===== src/rtl/pipe_temp_monitor.sv =====
// Multi-channel pipe temperature monitor: scans N_CH sensors through one muxed
// ADC every SAMPLE_TICKS minute-ticks, keeps per-channel hysteresis alarms and a
// latched shutdown that trips after PERSIST consecutive over-limit samples.
module pipe_temp_monitor #(
    parameter int unsigned N_CH         = 4,
    parameter int unsigned DATA_W       = 8,
    parameter int unsigned SAMPLE_TICKS = 16,
    parameter int unsigned SETTLE_CYC   = 3,
    parameter int unsigned ALARM_TH     = 80,
    parameter int unsigned HYST         = 5,
    parameter int unsigned SHUT_TH      = 100,
    parameter int unsigned PERSIST      = 2
) (
    input  logic                     clk,
    input  logic                     reset,
    input  logic                     tick,
    input  logic [DATA_W-1:0]        adc,
    input  logic                     shutdown_clr,
    output logic [$clog2(N_CH)-1:0]  ch_sel,
    output logic                     busy,
    output logic                     scan_done,
    output logic [N_CH*DATA_W-1:0]   temp_bus,
    output logic [N_CH-1:0]          alarm_vec,
    output logic                     alarm,
    output logic                     shutdown,
    output logic                     overrun
);

    localparam int unsigned ChW    = $clog2(N_CH);
    localparam int unsigned TickW  = (SAMPLE_TICKS > 1) ? $clog2(SAMPLE_TICKS) : 1;
    localparam int unsigned SetW   = (SETTLE_CYC > 1) ? $clog2(SETTLE_CYC) : 1;
    localparam int unsigned PerW   = $clog2(PERSIST + 1);

    localparam logic [TickW-1:0]  TickLast  = TickW'(SAMPLE_TICKS - 1);
    localparam logic [SetW-1:0]   SetLast   = SetW'(SETTLE_CYC - 1);
    localparam logic [ChW-1:0]    ChLast    = ChW'(N_CH - 1);
    localparam logic [PerW-1:0]   PerMax    = PerW'(PERSIST);
    localparam logic [DATA_W-1:0] AlarmSet  = DATA_W'(ALARM_TH);
    // Clear level computed at elaboration so it can never wrap at run time.
    localparam logic [DATA_W-1:0] AlarmClr  = DATA_W'(ALARM_TH - HYST);
    localparam logic [DATA_W-1:0] ShutLevel = DATA_W'(SHUT_TH);

    typedef enum logic [1:0] {StIdle, StSettle, StCapture, StDone} state_e;

    state_e                 state_q, state_d;
    logic [TickW-1:0]       tick_cnt_q;
    logic                   start_req;
    logic [ChW-1:0]         ch_q, ch_d;
    logic [SetW-1:0]        settle_q, settle_d;
    logic                   capture;
    logic [N_CH*DATA_W-1:0] temp_q, temp_d;
    logic [N_CH-1:0]        alarm_q, alarm_d;
    logic [PerW-1:0]        pers_q [N_CH];
    logic [PerW-1:0]        pers_d [N_CH];
    logic                   shut_q, shut_d;
    logic                   ovr_q, ovr_d;
    logic                   any_trip, all_zero;

    assign start_req = tick && (tick_cnt_q == TickLast);

    // Minute-tick counter; runs in every state and wraps on the start request.
    always_ff @(posedge clk or posedge reset) begin
        if (reset) begin
            tick_cnt_q <= '0;
        end else if (tick) begin
            tick_cnt_q <= start_req ? '0 : tick_cnt_q + TickW'(1);
        end
    end

    // Scan sequencer next state: settle each channel, capture, then pulse done.
    always_comb begin
        state_d  = state_q;
        ch_d     = ch_q;
        settle_d = settle_q;
        capture  = 1'b0;
        unique case (state_q)
            StIdle: begin
                if (start_req) begin
                    ch_d     = '0;
                    settle_d = '0;
                    state_d  = StSettle;
                end
            end
            StSettle: begin
                if (settle_q == SetLast) begin
                    state_d = StCapture;
                end else begin
                    settle_d = settle_q + SetW'(1);
                end
            end
            StCapture: begin
                capture  = 1'b1;
                settle_d = '0;
                if (ch_q == ChLast) begin
                    state_d = StDone;
                end else begin
                    ch_d    = ch_q + ChW'(1);
                    state_d = StSettle;
                end
            end
            StDone:  state_d = StIdle;
            default: state_d = StIdle;
        endcase
    end

    // Per-channel sample, hysteresis alarm, persist counter and shutdown latch.
    always_comb begin
        temp_d   = temp_q;
        alarm_d  = alarm_q;
        any_trip = 1'b0;
        all_zero = 1'b1;
        for (int k = 0; k < N_CH; k++) begin
            pers_d[k] = pers_q[k];
            if (capture && ch_q == ChW'(k)) begin
                temp_d[k*DATA_W +: DATA_W] = adc;
                if (adc > AlarmSet) begin
                    alarm_d[k] = 1'b1;
                end else if (adc <= AlarmClr) begin
                    alarm_d[k] = 1'b0;
                end
                if (adc > ShutLevel) begin
                    if (pers_q[k] != PerMax) pers_d[k] = pers_q[k] + PerW'(1);
                end else begin
                    pers_d[k] = '0;
                end
            end
            if (pers_d[k] == PerMax) any_trip = 1'b1;
            if (pers_q[k] != '0)     all_zero = 1'b0;
        end
        // Set wins over a simultaneous clear; clear only with all counters idle.
        if (any_trip) begin
            shut_d = 1'b1;
        end else if (shutdown_clr && all_zero) begin
            shut_d = 1'b0;
        end else begin
            shut_d = shut_q;
        end
        ovr_d = ovr_q | (start_req && (state_q != StIdle));
    end

    // State registers.
    always_ff @(posedge clk or posedge reset) begin
        if (reset) begin
            state_q  <= StIdle;
            ch_q     <= '0;
            settle_q <= '0;
            temp_q   <= '0;
            alarm_q  <= '0;
            shut_q   <= 1'b0;
            ovr_q    <= 1'b0;
            for (int k = 0; k < N_CH; k++) pers_q[k] <= '0;
        end else begin
            state_q  <= state_d;
            ch_q     <= ch_d;
            settle_q <= settle_d;
            temp_q   <= temp_d;
            alarm_q  <= alarm_d;
            shut_q   <= shut_d;
            ovr_q    <= ovr_d;
            for (int k = 0; k < N_CH; k++) pers_q[k] <= pers_d[k];
        end
    end

    assign ch_sel    = ch_q;
    assign busy      = (state_q != StIdle);
    assign scan_done = (state_q == StDone);
    assign temp_bus  = temp_q;
    assign alarm_vec = alarm_q;
    assign alarm     = |alarm_q;
    assign shutdown  = shut_q;
    assign overrun   = ovr_q;

endmodule

===== config.mk =====
export PLATFORM = ihp-sg13g2
export DESIGN_NAME = pipe_temp_monitor
export DESIGN_NICKNAME = d
export VERILOG_FILES = /design/src/rtl/pipe_temp_monitor.sv
export SDC_FILE = /design/constraint.sdc
export NUM_CORES = 1
export LEC_CHECK = 0
export BUFFER_PORTS_ARGS = -buffer_cell sg13g2_buf_4
export CORE_MARGIN = 20
export CORE_UTILIZATION = 45
export DETAILED_ROUTE_END_ITERATION = 10
export GPL_ROUTABILITY_DRIVEN = 0
export PLACE_DENSITY = 0.71
export SYNTH_ARGS = -nofsm -noshare
export SYNTH_HDL_FRONTEND = slang
export SYNTH_SLANG_ARGS = --single-unit

===== constraint.sdc =====
create_clock -name clk -period 1.3 [get_ports clk]
set_input_delay 0.13 -clock clk [delete_from_list [all_inputs] [get_ports clk]]
set_output_delay 0.13 -clock clk [all_outputs]
set_load 0.005 [all_outputs]

==> results of run 1 <==
through the flow:
step	setup slack, ns	util (%)	power (W)	hold slack (ns)	area (um2)
3_5_place_dp	0.1618	55.62	0.005335	0.2695	5510
4_1_cts	0.1509	56.94	0.005932	0.02592	5641
6_report	0.1708	56.94	0.005857	0.03521	5641
5_1_grt	0.06709	56.94	0.006160	0.006079	5641
2_1_floorplan	0.2883	-	0.004382	0.2032	4618
3_3_place_gp	0.1904	55.62	0.005299	0.2665	5510
report_power, final:
part | internal, W | total (W) | switching [W]
Combinational | 0.00105 | 0.00160 | 0.000541
Sequential | 0.00331 | 0.00367 | 0.000361
Clock | 0.000255 | 0.000591 | 0.000336
cells in the final DEF, fill, tap and decap left out, drive strengths merged, types with 2 or more instances in the layout:
cell type  netlist  layout
nor2            13      13
or2              5       5
nor4             6       6
nand2            9       9
dfrbpq          56      56
a21o            10      10
nand2b           8       8
nand3b           2       2
nand3            3       3
or4              4       4
buf              9      89
a221oi           2       2
mux2            32      32
inv             10      10
o21ai           22      22
a21oi            6       6
nand4            3       3
and3             2       2
xor2             2       2
xnor2            2       2
a22oi            3       3
nor2b           10      10
worst max-delay path, cell delays in order, from the launching register on:
cell and delay (ns):
dfrbpq_1 0.24, nand3b_1 0.16, nand2b_1 0.21, buf_1 0.21, o21ai_1 0.13, o21ai_1 0.06
logic make-up (layout without fill, tap and decap cells):
group	Yosys count	after routing	share of synthesized area (%)
and+or+nand+nor	67	67	13.56
DFF	56	56	59.44
AOI/OAI and AO/OA	43	43	9.589
muxes	32	32	12.74
buffers and inverters	19	99	3.420
xor gates and xnor gates	4	4	1.258
layout make-up:
type / instances / area, um2 / share of cell area (%)
clock buffer: 9 / 130.6 / 2.316
inverter: 10 / 56.25 / 0.9971
multi-input combinational: 146 / 1715 / 30.40
sequential: 56 / 2743 / 48.63
timing repair buffer: 80 / 996.1 / 17.66
worst paths after layout:
| path | from | end | slack (ns) | cells after the start |
|---|---|---|---|---|
| max | ch_sel[0]$_DFFE_PP0P_ | alarm_vec[1]$_DFFE_PP0P_ | 0.17 | 5 |
| max reg2reg | ch_sel[0]$_DFFE_PP0P_ | alarm_vec[1]$_DFFE_PP0P_ | 0.17 | 5 |
| max in group asynchronous | reset | settle_q[0]$_DFFE_PP0P_ | 0.77 | 4 |
| min reg2reg | tick_cnt_q[3]$_DFFE_PP0P_ | tick_cnt_q[3]$_DFFE_PP0P_ | 0.28 | 1 |
| min in group asynchronous | reset | temp_bus[31]$_DFFE_PP0P_ | 0.16 | 2 |
| min | tick | tick_cnt_q[0]$_DFFE_PP0P_ | 0.04 | 2 |
registers in the layout, summed over array words and instances (netlist names):
register	flops
alarm_vec	4
ch_sel	2
overrun	1
pers_q	8
settle_q	2
shutdown	1
state_q	2
temp_bus	32
tick_cnt_q	4
per-layer routing:
| layer | vias to the layer above | wire (um) | track usage [%] | share of wire [%] |
|---|---|---|---|---|
| Metal3 | 27 | 3821 | 9.650 | 47 |
| Metal5 | - | 4 | 0 | 0.049 |
| Metal2 | 801 | 4133 | 14.12 | 51 |
| Metal4 | 2 | 138 | 0 | 1.7 |
| Metal1 | 984 | - | - | - |
==> run_results.csv, run 1 <==
group,metric,value,unit
outcome,outcome,"finished, final reports clean",
setup_path,path_max_fanout,7,
global_routing,grt_max_degree,9,
clock_tree,numCtsBuffers,9,
synth,syn_inst,221,
setup_path,startpoint_type,"register",
synth,seq_area_frac_synth,59.44,%
floorplanning,row_count,26,
clock_tree,clock-root-buffer,"buf_4",
placed_design,numPortBuffers,54,
timing,relSlewSlack,90.08,%
final_layout,drive_gt1_share,25.25,%
final_layout,layoutNonFillerInstCount,301,
clock_tree,numClockSinks,56,
setup_path,cp.arrival,1.24,ns
detailed_routing,drtPass1Iterations,4,
clock_tree,clk_path_buf_depth,2,
timing,finalCritPeriodShare,86.86,%
floorplanning,ios,55,
timing,min_period,1.129,ns
timing,tns,0,ns
detailed_routing,wl_per_cell,26.90,um
floorplanning,die_w,141.3,um
synth,ys_types,29,
clock_tree,clkTransAtPathRegs,0.05,ns
floorplanning,dieHeight,141.3,um
floorplanning,taps,0,
detailed_routing,final_antenna_net_count,0,
timing,drv_slew,0,
timing,setup_viol_count_final,0,
detailed_routing,drtIter0Drc,87,
synth,yosysTopAreaCell,"dfrbpq_1",
synth,netlist_area,4616,um2
timing,skew,0.002830,ns
setup_path,required,1.42,ns
timing,grt_setup_unrepaired,"false",
hold_path,min_path_type,"input pin to register",
detailed_routing,drt_drc_violations_left,0,
setup_path,endpoint_kind,"register",
synth,yosys.area.top_type_share,59.44,%
floorplanning,core,9907,um2
clock_tree,cts_resized,0,
clock_tree,clk_latency,0.23,ns
placed_design,dp_cells,292,
clock_tree,postCtsSetupBuffers,0,
detailed_routing,drt-vias-per-instance,6.027,
power,powerDensity,1038,nW/um2
clock_tree,hold_buffers,0,
synth,yosysMostFrequentCell,"dfrbpq_1",
global_routing,antenna_found_initial,0,
setup_path,worstSetupPathType,"register to register",
detailed_routing,vias,1814,
final_layout,synthToLayoutAreaGrowth,22.21,%
timing,max_freq,885.6,MHz
global_routing,grtUsageTotal,5.810,%
synth,yosysWarnings,1,
synth,synthesis.nets,233,
synth,ys_top_cells_by_area,"dfrbpq_1, mux2_1, o21ai_1",
global_routing,gr-total-overflow,0,
synth,syn_area_per_cell,20.89,um2
final_layout,diodes,0,
clock_tree,cts_max_level,3,
global_routing,grt_pass1_vias,1933,
power,p_leak,303.9,nW
final_layout,fillCellCount,525,
global_routing,grt_pass1_wl,12630,um
synth,yosys-top-cells-count,"dfrbpq_1, mux2_1, o21ai_1, nor2_1",
placed_design,hpwlAfterDp,6503,um
flow_run,cap_violations,0,
detailed_routing,routed_wl,8098,um
final_layout,layout.nets,315,
synth,ys_ff_latch,56,
power,worst_ir_drop_vdd,0.007743,V
clock_tree,tritoncts,"done",
synth,ys.flop_type,"dfrbpq_1",
floorplanning,initial_core_util,46.59,%
timing,hold_viol_final,0,
floorplanning,die_area,19960,um2
timing,worst_pin_slew,0.2486,ns
timing,drv_fanout,0,
Note: power is estimated with default switching activity, not from simulation.
==> run 2: changes to the inputs <==
--- a/config.mk
+++ b/config.mk
@@ -5,12 +5,12 @@
 export SDC_FILE = /design/constraint.sdc
 export NUM_CORES = 1
 export LEC_CHECK = 0
-export BUFFER_PORTS_ARGS = -buffer_cell sg13g2_buf_4
+export CORE_ASPECT_RATIO = 2
 export CORE_MARGIN = 20
 export CORE_UTILIZATION = 45
 export DETAILED_ROUTE_END_ITERATION = 10
+export DONT_BUFFER_PORTS = 1
 export GPL_ROUTABILITY_DRIVEN = 0
-export PLACE_DENSITY = 0.71
 export SYNTH_ARGS = -nofsm -noshare
 export SYNTH_HDL_FRONTEND = slang
 export SYNTH_SLANG_ARGS = --single-unit
==> run 2 against run 1 <==
Net effect:
- cell count down 20%
- first-iteration DRC count grew 17%
- sequential share of layout area rose by 7.6 points
- clock skew rose by 0.0031 ns
- critical path depth stayed put
- utilization decreased by 7.8 points
- global-route usage is 0.057 points lower
- via count fell by 8.0%
- routed wire length about the same
- total power decreased by 5.7%
- critical endpoint is now alarm_vec[3]$_DFFE_PP0P_
- highest routed layer is now Metal4
==> run_results.csv, run 2 (synthesis results as in run 1) <==
group,metric,value,unit
timing,worst_slack,0.1853,ns
final_layout,diodes,0,
setup_path,timing.critical_path.mode_cell,"o21ai_1",
detailed_routing,final_antenna_net_count,0,
floorplanning,core,9936,um2
floorplanning,die_w,111.6,um
floorplanning,dieHeight,183.2,um
timing,min_period,1.115,ns
clock_tree,postCtsSetupBuffers,0,
timing,hold_viol_final,0,
setup_path,startpoint_type,"register",
global_routing,grt_pass1_wl,12310,um
floorplanning,row_count,37,
setup_path,critical-path-top-delay-family,"simple AND/OR/NAND/NOR gates",
timing,relSlewSlack,89.76,%
power,p_total,0.005523,W
power,p_seq_share,68.0,%
clock_tree,clk_path_buf_depth,2,
placed_design,dp_slack,0.1984,ns
detailed_routing,drt-vias-per-instance,6.954,
final_layout,synthToLayoutAreaGrowth,5.778,%
global_routing,antenna_found_initial,0,
final_layout,drive_gt1_share,7.917,%
clock_tree,numClockSinks,56,
power,powerDensity,1131,nW/um2
timing,worst_pin_slew,0.2567,ns
floorplanning,die_area,20450,um2
timing,drv_fanout,0,
timing,tns,0,ns
global_routing,gr-total-overflow,0,
power,combPwrFrac,16.0,%
timing,hold_slack,0.02689,ns
timing,skew,0.005888,ns
detailed_routing,wl_per_cell,33.76,um
setup_path,worstSetupStartpoint,"state_q[0]$_DFFE_PP0P_",
power,switching_share,21.05,%
flow_run,cap_violations,0,
setup_path,critPathBufInv,1,
final_layout,finish.instance_area,4883,um2
clock_tree,tritoncts,"done",
clock_tree,clock-root-buffer,"buf_8",
detailed_routing,routed_wl,8103,um
setup_path,cp_slowest_cell,"or2_1",
final_layout,final_common_cell,"dfrbpq_1",
global_routing,grt_pass1_vias,1668,
timing,finalCritPeriodShare,85.75,%
timing,grt_setup_unrepaired,"false",
floorplanning,ios,55,
final_layout,final_cell_mix,"dfrbpq_1, mux2_1, o21ai_1, buf_1, nor2_1",
setup_path,worstSetupPathType,"register to register",
setup_path,required,1.35,ns
setup_path,path_cells,"nand3b_1, or2_1, buf_1, o21ai_1, o21ai_1",
setup_path,rr_startpoint,"state_q[0]$_DFFE_PP0P_",
floorplanning,taps,0,
clock_tree,hold_buffers,0,
setup_path,endpoint_kind,"register",
clock_tree,clkTransAtPathRegs,0.03,ns
power,switchingPower,0.001163,W
clock_tree,cts_resized,0,
power,pwr-share-clk,16.0,%
detailed_routing,drtPass1Iterations,4,
power,worst_ir_drop_vdd,0.009157,V
detailed_routing,vias,1669,
setup_path,max_stage_delay,0.24,ns
outcome,outcome,"finished, final reports clean",
power,p_leak,341.2,nW
setup_path,cp.arrival,1.16,ns
detailed_routing,drtIter0Drc,102,
placed_design,placed_cell_area,4670,um2
timing,setup_viol_count_final,0,
final_layout,fillCellCount,566,
hold_path,hp-start,"tick",
clock_tree,numCtsBuffers,9,
global_routing,grt_max_degree,12,
placed_design,numPortBuffers,0,
placed_design,hpwlAfterDp,6423,um
setup_path,path_max_fanout,8,
floorplanning,initial_core_util,46.46,%
final_layout,largest_register_ffs,32,
timing,drv_slew,0,
global_routing,grtUsageTotal,5.752,%
clock_tree,clk_latency,0.18,ns
hold_path,min_path_type,"input pin to register",
final_layout,layout.nets,254,
detailed_routing,drt_drc_violations_left,0,
timing,max_freq,897.1,MHz
clock_tree,cts_max_level,3,
power,p_int,0.004360,W
[run 2: changes by cell type in the layout (fill, tap and decap cells not counted), sizes merged]
cell  before  now
buf       89   28
[run 2: power groups by stage]
| stage | clock (W) | sequential (W) | combinational [W] |
|---|---|---|---|
| floorplan | 0 | 0.00361 | 0.000776 |
| CTS | 0.000908 | 0.00380 | 0.000890 |
| global route | 0.000972 | 0.00386 | 0.000993 |
| finish | 0.000885 | 0.00375 | 0.000885 |
| detailed placement | 0 | 0.00381 | 0.000887 |
| global placement | 0 | 0.00381 | 0.000872 |
[run 2: area by class of cell]
| cell class | count | area, um2 | area share, % |
|---|---|---|---|
| clock buffer | 9 | 212.3 | 4.348 |
| multi-input combinational | 146 | 1715 | 35.12 |
| sequential | 56 | 2743 | 56.19 |
| timing repair buffer | 19 | 156.0 | 3.196 |
| inverter | 10 | 56.25 | 1.152 |
[run 2: final timing paths]
path / endpoint / cells past startpoint / slack [ns]
max: alarm_vec[3]$_DFFE_PP0P_ / 5 / 0.19
min: tick_cnt_q[0]$_DFFE_PP0P_ / 1 / 0.03
max reg2reg: alarm_vec[3]$_DFFE_PP0P_ / 5 / 0.19
min reg2reg: tick_cnt_q[3]$_DFFE_PP0P_ / 1 / 0.28
max in group asynchronous: alarm_vec[3]$_DFFE_PP0P_ / 3 / 0.70
min in group asynchronous: temp_bus[5]$_DFFE_PP0P_ / 1 / 0.16
[run 2: per-stage QoR]
| step | std cells | util, % |
|---|---|---|
| after global placement | 231 | 47.01 |
| after CTS | 240 | 49.14 |
| after global routing | 240 | 49.14 |
| final | 240 | 49.14 |
| after detailed placement | 231 | 47.01 |
| after floorplan | 221 | - |
[run 2: routing by layer]
layer   vias up  GRT usage [%]  routed length [um]
Metal5        -              0                   0
Metal4        0              0                 151
Metal3       27          7.728                3228
Metal2      773          16.39                4722
Metal1      869              -                   -
